### src/rtl/axi_lite_pkg.sv
// Shared AXI-Lite definitions: BRESP encodings and error classification.
package axi_lite_pkg;

  localparam int unsigned BRESP_W = 2;

  typedef enum logic [BRESP_W-1:0] {
    RESP_OKAY   = 2'b00,
    RESP_EXOKAY = 2'b01,
    RESP_SLVERR = 2'b10,
    RESP_DECERR = 2'b11
  } bresp_e;

  // SLVERR and DECERR share a set MSB; OKAY/EXOKAY do not.
  function automatic logic resp_is_err(input logic [BRESP_W-1:0] resp);
    return resp[BRESP_W-1];
  endfunction

endpackage

### src/rtl/sync_fifo.sv
// Power-of-two circular buffer with registered occupancy; head is read from storage.
module sync_fifo #(
  parameter int unsigned DEPTH = 4,
  parameter int unsigned WIDTH = 2
) (
  input  logic                     clk,
  input  logic                     rst,
  input  logic                     push,
  input  logic                     pop,
  input  logic [WIDTH-1:0]         wdata,
  output logic [WIDTH-1:0]         rdata,
  output logic [$clog2(DEPTH):0]   count,
  output logic                     full,
  output logic                     empty
);

  localparam int unsigned AW = $clog2(DEPTH);
  localparam int unsigned CW = AW + 1;

  logic [WIDTH-1:0] mem [DEPTH];
  logic [AW-1:0]    wr_ptr;
  logic [AW-1:0]    rd_ptr;
  logic             wr_en;
  logic             rd_en;

  assign full  = (count == CW'(DEPTH));
  assign empty = (count == '0);
  assign wr_en = push && !full;
  assign rd_en = pop && !empty;
  assign rdata = mem[rd_ptr];

  // Pointers wrap naturally because DEPTH is a power of two.
  always_ff @(posedge clk or posedge rst) begin
    if (rst) begin
      wr_ptr <= '0;
      rd_ptr <= '0;
      count  <= '0;
    end else begin
      if (wr_en) wr_ptr <= wr_ptr + 1'b1;
      if (rd_en) rd_ptr <= rd_ptr + 1'b1;
      case ({wr_en, rd_en})
        2'b10:   count <= count + 1'b1;
        2'b01:   count <= count - 1'b1;
        default: count <= count;
      endcase
    end
  end

  // Storage needs no reset: the head is only observed while count is non-zero.
  always_ff @(posedge clk) begin
    if (wr_en) mem[wr_ptr] <= wdata;
  end

endmodule

### src/rtl/write_response_queue.sv
// Buffers AXI B responses between slave and master sides, counting error
// responses delivered and flagging a head that stalls too long.
module write_response_queue
  import axi_lite_pkg::*;
#(
  parameter int unsigned DEPTH   = 4,
  parameter int unsigned RESP_W  = 2,
  parameter int unsigned CNT_W   = 8,
  parameter int unsigned TIMEOUT = 256
) (
  input  logic                   ACLK,
  input  logic                   ARESETn,
  input  logic                   s_BVALID,
  output logic                   s_BREADY,
  input  logic [RESP_W-1:0]      s_BRESP,
  output logic                   m_BVALID,
  input  logic                   m_BREADY,
  output logic [RESP_W-1:0]      m_BRESP,
  output logic [$clog2(DEPTH):0] count,
  output logic [CNT_W-1:0]       err_cnt,
  output logic                   timeout,
  input  logic                   clr
);

  localparam int unsigned SW = $clog2(TIMEOUT + 1);

  logic              push;
  logic              pop;
  logic              full;
  logic              empty;
  logic              stall;
  logic              err_pop;
  logic [RESP_W-1:0] head;
  logic [SW-1:0]     stall_cnt;

  sync_fifo #(
    .DEPTH (DEPTH),
    .WIDTH (RESP_W)
  ) u_fifo (
    .clk   (ACLK),
    .rst   (ARESETn),
    .push  (push),
    .pop   (pop),
    .wdata (s_BRESP),
    .rdata (head),
    .count (count),
    .full  (full),
    .empty (empty)
  );

  // Ready is held low for the whole time reset is asserted.
  assign s_BREADY = !ARESETn && !full;
  assign m_BVALID = !empty;
  assign m_BRESP  = empty ? '0 : head;

  assign push    = s_BVALID && s_BREADY;
  assign pop     = m_BVALID && m_BREADY;
  assign stall   = m_BVALID && !m_BREADY;
  assign err_pop = pop && resp_is_err(m_BRESP[RESP_W-1 -: BRESP_W]);

  // Stall watchdog and error statistics; clr wins over a same-cycle update.
  always_ff @(posedge ACLK or posedge ARESETn) begin
    if (ARESETn) begin
      stall_cnt <= '0;
      timeout   <= 1'b0;
      err_cnt   <= '0;
    end else begin
      if (!stall) begin
        stall_cnt <= '0;
      end else if (stall_cnt != SW'(TIMEOUT)) begin
        stall_cnt <= stall_cnt + 1'b1;
      end

      if (clr) begin
        timeout <= 1'b0;
      end else if (stall && (stall_cnt == SW'(TIMEOUT - 1))) begin
        timeout <= 1'b1;
      end

      if (clr) begin
        err_cnt <= '0;
      end else if (err_pop && (err_cnt != '1)) begin
        err_cnt <= err_cnt + 1'b1;
      end
    end
  end

endmodule

### config.mk
export PLATFORM = asap7
export DESIGN_NAME = write_response_queue
export DESIGN_NICKNAME = d
export VERILOG_FILES = /design/src/rtl/axi_lite_pkg.sv /design/src/rtl/sync_fifo.sv /design/src/rtl/write_response_queue.sv
export SDC_FILE = /design/constraint.sdc
export NUM_CORES = 1
export LEC_CHECK = 0
export BUFFER_PORTS_ARGS = -buffer_cell BUFx2_ASAP7_75t_R
export CAP_MARGIN = 10
export CORE_ASPECT_RATIO = 0.6
export CORE_UTILIZATION = 30
export CORNER = BC
export CTS_BUF_LIST = BUFx16f_ASAP7_75t_R
export DETAILED_ROUTE_END_ITERATION = 7
export MAX_ROUTING_LAYER = M5
export PLACE_DENSITY = 0.51
export RECOVER_POWER = 100
export SLEW_MARGIN = 10
export SYNTH_ARGS = -nofsm -noshare
export SYNTH_HDL_FRONTEND = slang
export SYNTH_HIERARCHICAL = 1
export SYNTH_MINIMUM_KEEP_SIZE = 0
export SYNTH_SLANG_ARGS = --single-unit
### constraint.sdc
# times in ps, capacitances in fF
create_clock -name ACLK -period 205 [get_ports ACLK]
set_input_delay 41 -clock ACLK [delete_from_list [all_inputs] [get_ports ACLK]]
set_output_delay 41 -clock ACLK [all_outputs]
set_load 2 [all_outputs]
==> results of run 1 <==
[metal layers]
metal  vias to the layer above  global-route usage, %  routed length (um)
M2                        1009                   12.1                 222
M3                          59                   7.44                 203
M7                           -                      -                   0
M5                           0                   1.87                  18
M1                         743                      -                   -
M6                           0                      -                   0
M4                          26                   2.18                  26
[through the flow]
stage	util (%)	hold slack (ps)	TNS [ps]
after floorplan	-	36.9	-197
after global placement	36.6	38.2	0
after detailed placement	36.6	38.5	-0.968
after CTS	39.5	23.0	-13.4
after global routing	39.4	24.0	-32.9
final	39.4	24.0	-11.1
[cells by family (layout without fill, tap and decap cells)]
group                  Yosys count  in the layout  synth area share, %
AO/OA/AOI/OAI                   40             40                 16.6
XOR/XNOR                         7              7                 4.39
buffers and inverters           39             82                 8.12
flip-flops                      33             33                 45.1
other                            2             25                0.334
AND/OR/NAND/NOR                 73             73                 25.5
[what timing repair did]
action / 4_1_cts / 5_1_grt
endpoints found under the setup margin: 4 / 6
hold buffers: 0 / 0
pin swaps: 2 / 2
gates resized for setup: 2 / 2
setup buffers: 7 / 0
[critical path, stage by stage, from the launching register on]
cell and delay, ps:
DFFASRHQNx1_ASAP7_75t_R 41, BUFx6f_ASAP7_75t_R 17, NAND2x1_ASAP7_75t_R 6, OA211x2_ASAP7_75t_R 25, AO21x1_ASAP7_75t_R 20, AND2x2_ASAP7_75t_R 16
BUFx3_ASAP7_75t_R 13
[worst min path at each step]
stage                                              to  slack (ps)  cells after the start
final                     u_fifo/count[1]$_DFFE_PP0P_          24                      2
after global routing      u_fifo/count[2]$_DFFE_PP0P_          24                      2
after CTS                 u_fifo/count[2]$_DFFE_PP0P_          23                      2
after detailed placement          timeout$_DFFE_PP0P_          38                      1
after global placement            timeout$_DFFE_PP0P_          38                      1
after floorplan                   timeout$_DFFE_PP0P_          37                      1
[sequential cells by signal, summed over array words and instances, names as in the netlist]
name / count
timeout: 1
u_fifo/count: 3
u_fifo/mem: 8
err_cnt: 8
stall_cnt: 9
u_fifo/rd_ptr: 2
u_fifo/wr_ptr: 2
[power by group]
part,internal (mW),switching [mW],leakage (nW)
combinational,0.282,0.235,12.5
clock,0.227,0.113,1.76
sequential,0.291,0.0511,3.86
total,0.800,0.399,18.1
[cells in the mapped netlist, types with 3 or more instances]
| library cell | count |
|---|---|
| AO21x1_ASAP7_75t_R | 16 |
| OR5x1_ASAP7_75t_R | 5 |
| OA211x2_ASAP7_75t_R | 9 |
| DFFASRHQNx1_ASAP7_75t_R | 25 |
| AOI21x1_ASAP7_75t_R | 4 |
| OR2x2_ASAP7_75t_R | 5 |
| OR3x1_ASAP7_75t_R | 8 |
| AND2x2_ASAP7_75t_R | 9 |
| DFFHQNx1_ASAP7_75t_R | 8 |
| BUFx3_ASAP7_75t_R | 3 |
| AOI211x1_ASAP7_75t_R | 3 |
| NOR2x1_ASAP7_75t_R | 12 |
| AND3x1_ASAP7_75t_R | 17 |
| INVx1_ASAP7_75t_R | 30 |
| NAND2x1_ASAP7_75t_R | 10 |
| OAI21x1_ASAP7_75t_R | 6 |
| XOR2x2_ASAP7_75t_R | 3 |
[cells in the final DEF (no fill, tap or decap), types with 3 or more instances in the layout]
cell type                count
OR2x2_ASAP7_75t_R            5
BUFx2_ASAP7_75t_R           26
OAI21x1_ASAP7_75t_R          6
AO21x1_ASAP7_75t_R          16
NOR2x1_ASAP7_75t_R          11
OA211x2_ASAP7_75t_R          9
AND2x2_ASAP7_75t_R           9
NAND2x1_ASAP7_75t_R         10
INVx1_ASAP7_75t_R           31
INVx2_ASAP7_75t_R            3
BUFx3_ASAP7_75t_R           14
AND3x1_ASAP7_75t_R          17
OR5x1_ASAP7_75t_R            5
AOI21x1_ASAP7_75t_R          4
XOR2x2_ASAP7_75t_R           3
BUFx16f_ASAP7_75t_R          5
OR3x1_ASAP7_75t_R            8
TIEHIx1_ASAP7_75t_R         25
DFFHQNx1_ASAP7_75t_R         8
DFFASRHQNx1_ASAP7_75t_R     25
AOI211x1_ASAP7_75t_R         3
[final cells by class]
class                           count  area, um^2
Fill cell                         447        51.2
Multi-Input combinational cell    120        12.2
Sequential cell                    33        11.8
Timing Repair Buffer               42        3.41
Clock buffer                        5        1.60
Tap cell                           52        1.52
Inverter                           32        1.41
Tie cell                           25        1.09
Clock inverter                      3       0.204
==> results.txt, run 1 <==
number of buffers on the longest clock path: 2
post-route DRC violation count: 0
Yosys warning total: 33
Wirelength per Cell: 1.51 um
sum of overflow across all layers after global routing: 0
worst hold-check path type: input pin to asynchronous set/reset pin
placement row count: 26
Max-cap violations: 0
area share of the largest cell type after synthesis: 36.2%
maximum net fanout on the critical path: 8
setup slack at placement: -0.968 ps
area of all placed cells without fillers: 33.3 um^2
share of the clock period used by the worst path: 104%
number of register bits inferred by synthesis: 33
setup repair after global routing missed its margin: true
maximum number of pins on one net before global-route repair: 19
power per standard cell area: 36000 nW/um^2
proportion of register bits with asynchronous set or reset after synthesis: 75.8%
layout cell share with drive strength beyond 1: 33.1%
starting utilization of the core area: 31.0%
total wirelength of the detailed-routed design: 471 um
wire length of the first global-routing pass: 773 um
minimum clock period after layout: 212 ps
final setup violation count: 2
Pre-antenna DRT Iters: 3
H-tree lvl count: 2
Core ar.: 84.5 um^2
final total power: 1.20 mW
setup slack of the critical path after layout: -7.35 ps
gate count of the mapped netlist: 194
Die ar.: 130 um^2
non-filler instance count after layout: 312
diodes inserted: 0
dpl hpwl: 350 um
Synth-to-Final Area Change: 27.0%
standard cell area after detailed placement: 30.9 um^2
number of vias after detailed routing: 1837
actual transition at the worst max-transition pin: 118 ps
static power due to leakage: 18.1 nW
via density per instance: 5.89
Worst Setup Start Kind: flop
count of final max-slew check failures: 0
last element of the critical path: m_BRESP[1]
data arrival time at the worst-slack endpoint: 171 ps
chip width: 14.1 um
top-level I/O count: 23
number of DRC violations after detailed-routing iteration 0: 30
clk_skew: 2.08 ps
TritonCTS clock tree: done
clock transition at the registers of the reported paths: 8 ps
relative slew slack: 63.0%
number of clock sinks: 33
timing-limited maximum frequency: 4710 MHz
category of the worst setup path capture point: output pin
Cell variety after synth: 29
cells on worst reg2reg path: 9
GRT Util Overall: 6.17%
post-synth design cell area: 26.2 um^2
height of the chip: 9.24 um
worst supply voltage drop on vdd: 8.19 mV
register area share after synthesis: 45.1%
result of the run: finished with violations
routability cong.: 0.566
setup slack on the worst flop-to-flop path: 2 ps
ranking of synthesized cells by area: DFFASRHQNx1_ASAP7_75t_R 36%, DFFHQNx1_ASAP7_75t_R 8.9%, AND3x1_ASAP7_75t_R 5.7%
CP Data Required Time: 164 ps
worst setup path startpoint: u_fifo/rd_ptr[0]$_DFFE_PP0P_
post-synthesis cell type with the largest combined area: DFFASRHQNx1_ASAP7_75t_R
Mean Syn Cell Area: 0.135 um^2
destination of the worst register-to-register timing path: u_fifo/count[2]$_DFFE_PP0P_
top_reg_cell synth: DFFASRHQNx1_ASAP7_75t_R
violations in the final reports: setup timing
total CTS buffers: 5
startpoint of the worst-slack reg-to-reg timing path: u_fifo/count[1]$_DFFE_PP0P_
clock latency at the later pin of the worst-skew pair: 32 ps
IO Port Bufs: 22
clock root buffer master: BUFx16f_ASAP7_75t_R
ANT nets after route: 0
count of nets after finishing: 266
Final Hold Vio Count: 0
placed cells: 297
classification of the worst setup path: flop to output pin
number of global-route vias before repair: 1637
No activity file was read; power rests on OpenSTA's default activity.
==> run 2: changes to the inputs <==
--- a/config.mk
+++ b/config.mk
@@ -14,7 +14,7 @@
 export DETAILED_ROUTE_END_ITERATION = 7
 export MAX_ROUTING_LAYER = M5
 export PLACE_DENSITY = 0.51
-export RECOVER_POWER = 100
+export RECOVER_POWER = 50
 export SLEW_MARGIN = 10
 export SYNTH_ARGS = -nofsm -noshare
 export SYNTH_HDL_FRONTEND = slang
==> run 2 against run 1 <==
Against the previous run:
- the run still ends with setup timing unresolved
- register-to-register slack better by 6 ps
- cell count unchanged
- first-iteration DRC count is the same
- combinational power is 1% higher
- worst hold slack about the same
- global-route usage is the same
- non-clock buffer count is the same
- critical path type unchanged
- largest power group unchanged
==> results.txt, run 2 (synthesized netlist as in run 1, its figures left out) <==
Fillers: 443
setup slack of the critical path after layout: -7.35 ps
setup repair after global routing missed its margin: true
count of cell instances traversed by the critical path: 6
Pre-antenna DRT Iters: 3
number of vias after detailed routing: 1835
static power due to leakage: 18.4 nW
CP Data Required Time: 164 ps
number of clock sinks: 33
leading cell type in the layout, fill and taps excluded: INVx1_ASAP7_75t_R
most frequent cells in the layout: 29 x INVx1_ASAP7_75t_R, 25 x DFFASRHQNx1_ASAP7_75t_R, 25 x TIEHIx1_ASAP7_75t_R
minimum clock period after layout: 212 ps
largest register by flop count: stall_cnt
wire length of the first global-routing pass: 773 um
count of nets after finishing: 266
category of the worst setup path capture point: output pin
sum of overflow across all layers after global routing: 0
cells on worst reg2reg path: 8
IO Port Bufs: 22
Synth-to-Final Area Change: 27.6%
actual transition at the worst max-transition pin: 118 ps
violations in the final reports: setup timing
result of the run: finished with violations
clk_skew: 2.08 ps
slowest cell on the critical path: DFFASRHQNx1_ASAP7_75t_R
final setup violation count: 2
relative slew slack: 63.0%
clock latency at the later pin of the worst-skew pair: 32 ps
routability cong.: 0.566
setup slack on the worst flop-to-flop path: 8 ps
top-level I/O count: 23
Max-cap violations: 0
power per standard cell area: 36000 nW/um^2
setup slack at placement: -0.968 ps
total wirelength of the detailed-routed design: 470 um
final total power: 1.21 mW
startpoint of the worst-slack reg-to-reg timing path: u_fifo/rd_ptr[0]$_DFFE_PP0P_
destination of the worst register-to-register timing path: err_cnt[5]$_DFFE_PP0P_
data arrival time at the worst-slack endpoint: 171 ps
number of buffers on the longest clock path: 2
worst setup path startpoint: u_fifo/rd_ptr[0]$_DFFE_PP0P_
layout cell share with drive strength beyond 1: 34.2%
H-tree lvl count: 2
ANT nets after route: 0
Largest register FFs: 9
Final Hold Vio Count: 0
total CTS buffers: 5
sum of routed wire segments on M2: 222 um
number of DRC violations after detailed-routing iteration 0: 30
clock transition at the registers of the reported paths: 8 ps
M4 routed wirelength: 26 um
Core ar.: 84.5 um^2
last element of the critical path: m_BRESP[1]
GRT Util Overall: 6.17%
timing-limited maximum frequency: 4710 MHz
count of final max-slew check failures: 0
starting utilization of the core area: 31.0%
maximum number of pins on one net before global-route repair: 19
share of the clock period used by the worst path: 104%
chip width: 14.1 um
worst supply voltage drop on vdd: 8.24 mV
post-route DRC violation count: 0
category of cells accounting for the largest share of critical-path delay: compound AO/OA/AOI/OAI gates
worst path cell trace: BUFx6f, NAND2x1, OA211x2, AO21x1, AND2x2, BUFx3
diodes inserted: 0
Worst Setup Start Kind: flop
placement row count: 26
via density per instance: 5.88
number of buffer and inverter stages on the critical path: 2
registers with the most flip-flops: stall_cnt: 9 flops, err_cnt: 8 flops, u_fifo/mem: 8 flops
clock root buffer master: BUFx16f_ASAP7_75t_R
height of the chip: 9.24 um
number of global-route vias before repair: 1637
largest stage delay on the critical path: 41 ps
dpl hpwl: 350 um
M3 WL: 202 um
classification of the worst setup path: flop to output pin
maximum net fanout on the critical path: 8
TritonCTS clock tree: done
Die ar.: 130 um^2
Wirelength per Cell: 1.51 um
worst hold-check path type: input pin to asynchronous set/reset pin
==> run 2: worst min path at each step <==
stage	end	slack, ps
after global routing	u_fifo/count[2]$_DFFE_PP0P_	24
after floorplan	timeout$_DFFE_PP0P_	37
after CTS	u_fifo/count[2]$_DFFE_PP0P_	23
after detailed placement	timeout$_DFFE_PP0P_	38
after global placement	timeout$_DFFE_PP0P_	38
final	u_fifo/count[1]$_DFFE_PP0P_	24
==> run 2: final cells by class <==
cell class,count,area [um^2],share of cell area (%)
clock buffer,5,1.60,4.79
clock inverter,3,0.204,0.610
inverter,32,1.44,4.31
multi-input combinational,120,12.3,36.8
sequential,33,11.8,35.3
tap,52,1.52,4.53
tie,25,1.09,3.27
timing repair buffer,42,3.47,10.4
==> run 2: metrics by stage <==
step                      hold WS [ps]  instance area (um^2)  cells  TNS (ps)  utilization, %
after floorplan                   36.9                  27.3    217      -197               -
after global placement            38.2                  30.9    297         0            36.6
after detailed placement          38.5                  30.9    297    -0.968            36.6
after CTS                         23.0                  33.4    312     -13.4            39.5
after global routing              24.0                  33.5    312     -24.9            39.6
final                             24.0                  33.5    312     -11.1            39.6
==> run 2: worst register-to-register path, stage delays in order, from the launching register on <==
cell,delay (ps)
DFFASRHQNx1_ASAP7_75t_R,41
BUFx6f_ASAP7_75t_R,18
NAND2x1_ASAP7_75t_R,8
OA211x2_ASAP7_75t_R,20
AO21x1_ASAP7_75t_R,16
INVx1_ASAP7_75t_R,9
OR3x2_ASAP7_75t_R,30
OR4x1_ASAP7_75t_R,29
AOI211x1_ASAP7_75t_R,11
==> run 2: repair_timing <==
item	4_1_cts	5_1_grt
pin swaps	2	2
resized for setup	2	2
endpoints found under the setup margin	4	6
setup buffers	7	0
hold buffers	0	0
==> run 2: per-layer routing <==
metal,up-vias,share of wire (%),global-route usage [%]
M7,-,0,-
M2,1009,47,12.1
M5,0,3.8,1.87
M4,26,5.5,2.18
M1,743,-,-
M6,0,0,-
M3,57,43,7.44
==> run 2: report_power, final <==
part / switching [mW] / total [mW] / internal (mW) / leakage [nW]
combinational: 0.236 / 0.522 / 0.286 / 12.8
sequential: 0.0512 / 0.342 / 0.291 / 3.86
clock: 0.113 / 0.341 / 0.227 / 1.76
total: 0.400 / 1.21 / 0.805 / 18.4
==> run 3: changes to the inputs <==
--- a/config.mk
+++ b/config.mk
@@ -13,7 +13,7 @@
 export CTS_BUF_LIST = BUFx16f_ASAP7_75t_R
 export DETAILED_ROUTE_END_ITERATION = 7
 export MAX_ROUTING_LAYER = M5
-export PLACE_DENSITY = 0.51
+export PLACE_DENSITY = 0.49
 export RECOVER_POWER = 50
 export SLEW_MARGIN = 10
 export SYNTH_ARGS = -nofsm -noshare
==> constraint.sdc (replaced) <==
# times in ps, capacitances in fF
create_clock -name ACLK -period 260 [get_ports ACLK]
set_input_delay 52 -clock ACLK [delete_from_list [all_inputs] [get_ports ACLK]]
set_output_delay 52 -clock ACLK [all_outputs]
set_load 2 [all_outputs]
==> run 3 against run 2 <==
Against the previous run:
- the flow now finishes without violations
- critical path depth down 1
- clock skew is 0.17 ps higher
- sequential cell count unchanged
- combinational power shrank 38%
- non-clock buffer count shrank 17
- register-to-register slack better by 27 ps
- first-iteration DRC count grew 40%
- clock-buffer cell count is the same
- global-route usage fell by 0.059 points
- cell area shrank 5.4%
- critical path type unchanged
- largest cell class unchanged
- highest routed layer unchanged
==> results.txt, run 3 (synthesized netlist as in run 1, its figures left out) <==
post-route DRC violation count: 0
total CTS buffers: 5
maximum number of pins on one net before global-route repair: 19
final total power: 874 uW
Wirelength per Cell: 1.56 um
relative contribution of the clock network to total power: 30.3%
Die ar.: 130 um^2
maximum net fanout on the critical path: 10
Core ar.: 84.5 um^2
grt M4 use: 2.37%
top-level I/O count: 23
starting utilization of the core area: 31.0%
via density per instance: 6.00
Fillers: 423
ANT nets after route: 0
PostCTS Resize Cnt: 0
net switching fraction of the power: 34.1%
worst hold margin: 33.9 ps
Max-cap violations: 0
Worst Setup Start Kind: flop
number of buffers on the longest clock path: 2
Largest register FFs: 9
timing-limited maximum frequency: 4230 MHz
final setup violation count: 0
share of the clock period used by the worst path: 91.0%
grt M3 use: 7.44%
largest register by flop count: stall_cnt
result of the run: completed
chip width: 14.1 um
routability cong.: 0.515
layout cell share with drive strength beyond 1: 28.0%
clock latency at the later pin of the worst-skew pair: 32 ps
Int Power: 575 uW
relative slew slack: 63.3%
Multi-input gate area: 12.2 um^2
placement row count: 26
Final Hold Vio Count: 0
IO Port Bufs: 22
H-tree lvl count: 2
count of final max-slew check failures: 0
combinational group share of total power: 37.0%
GRT Util Overall: 6.11%
clk_skew: 2.26 ps
actual transition at the worst max-transition pin: 117 ps
dpl hpwl: 348 um
power per standard cell area: 27600 nW/um^2
CP Data Required Time: 208 ps
clock root buffer master: BUFx16f_ASAP7_75t_R
Sequential Area: 11.8 um^2
TritonCTS clock tree: done
total wirelength of the detailed-routed design: 460 um
classification of the worst setup path: flop to output pin
diodes inserted: 0
worst hold-check path type: input pin to asynchronous set/reset pin
number of vias after detailed routing: 1769
setup repair after global routing missed its margin: false
Pre-antenna DRT Iters: 3
number of global-route vias before repair: 1629
standard cell area after detailed placement: 29.9 um^2
height of the chip: 9.24 um
area of all placed cells without fillers: 31.7 um^2
clock transition at the registers of the reported paths: 8 ps
setup bufs post-CTS: 0
M2 track demand over resource in global routing: 12.0%
gr busiest metal: M2
registers with the most flip-flops: stall_cnt: 9 flops, err_cnt: 8 flops, u_fifo/mem: 8 flops
data arrival time at the worst-slack endpoint: 185 ps
most frequent cells in the layout: 31 x INVx1_ASAP7_75t_R, 25 x DFFASRHQNx1_ASAP7_75t_R, 25 x TIEHIx1_ASAP7_75t_R
static power due to leakage: 16.4 nW
leading cell type in the layout, fill and taps excluded: INVx1_ASAP7_75t_R
CTS hold repair buffers: 0
category of the worst setup path capture point: output pin
worst supply voltage drop on vdd: 5.94 mV
P_sw: 298 uW
count of nets after finishing: 249
sum of overflow across all layers after global routing: 0
minimum clock period after layout: 237 ps
wire length of the first global-routing pass: 769 um
Synth-to-Final Area Change: 20.8%
setup TNS: 0 ps
number of DRC violations after detailed-routing iteration 0: 42
number of clock sinks: 33
sequential power share: 32.7%
[run 3: per-stage QoR]
step           setup slack (ps)  utilization [%]  std cells
2_1_floorplan              20.8                -        217
3_3_place_gp               38.6             35.4        287
3_5_place_dp               35.9             35.4        287
4_1_cts                    22.0             37.5        295
5_1_grt                    14.9             37.5        295
6_report                   23.4             37.5        295
[run 3: worst max-delay path, cell delays in order, from the launching register on]
cell,delay [ps]
DFFASRHQNx1_ASAP7_75t_R,66
NAND2x1_ASAP7_75t_R,9
OA211x2_ASAP7_75t_R,27
AO21x1_ASAP7_75t_R,20
AND2x2_ASAP7_75t_R,16
BUFx2_ASAP7_75t_R,15
[run 3: final cells by class]
type | instances | share of cell area (%)
tap | 52 | 4.79
clock buffer | 5 | 5.06
inverter | 32 | 4.51
tie | 25 | 3.45
multi-input combinational | 120 | 38.5
sequential | 33 | 37.3
clock inverter | 3 | 0.506
timing repair buffer | 25 | 5.89
[run 3: path summary, 6_finish.rpt]
path / startpoint / to / slack (ps) / depth (start not counted)
setup / recovery: u_fifo/rd_ptr[0]$_DFFE_PP0P_ / m_BRESP[1] / 23 / 5
hold reg to reg: timeout$_DFFE_PP0P_ / timeout$_DFFE_PP0P_ / 39 / 1
setup reg to reg: u_fifo/count[0]$_DFFE_PP0P_ / u_fifo/count[2]$_DFFE_PP0P_ / 35 / 9
hold / removal: ARESETn / u_fifo/rd_ptr[1]$_DFFE_PP0P_ / 34 / 2
min in group ACLK: clr / timeout$_DFFE_PP0P_ / 38 / 2
max in group asynchronous: ARESETn / err_cnt[7]$_DFFE_PP0P_ / 185 / 2
[run 3: layer usage]
metal  wire length, um  part of all wire, %
M2                 224                   49
M3                 189                   41
M4                  32                  7.0
M5                  13                  2.8
M6                   0                    0
M7                   0                    0
[run 3: power by group through the flow]
| stage | clock network, mW | registers (mW) | logic (mW) |
|---|---|---|---|
| after floorplan | 0 | 0.270 | 0.297 |
| after global placement | 0 | 0.289 | 0.327 |
| after detailed placement | 0 | 0.289 | 0.325 |
| after CTS | 0.267 | 0.287 | 0.327 |
| after global routing | 0.274 | 0.290 | 0.343 |
| final | 0.265 | 0.286 | 0.323 |
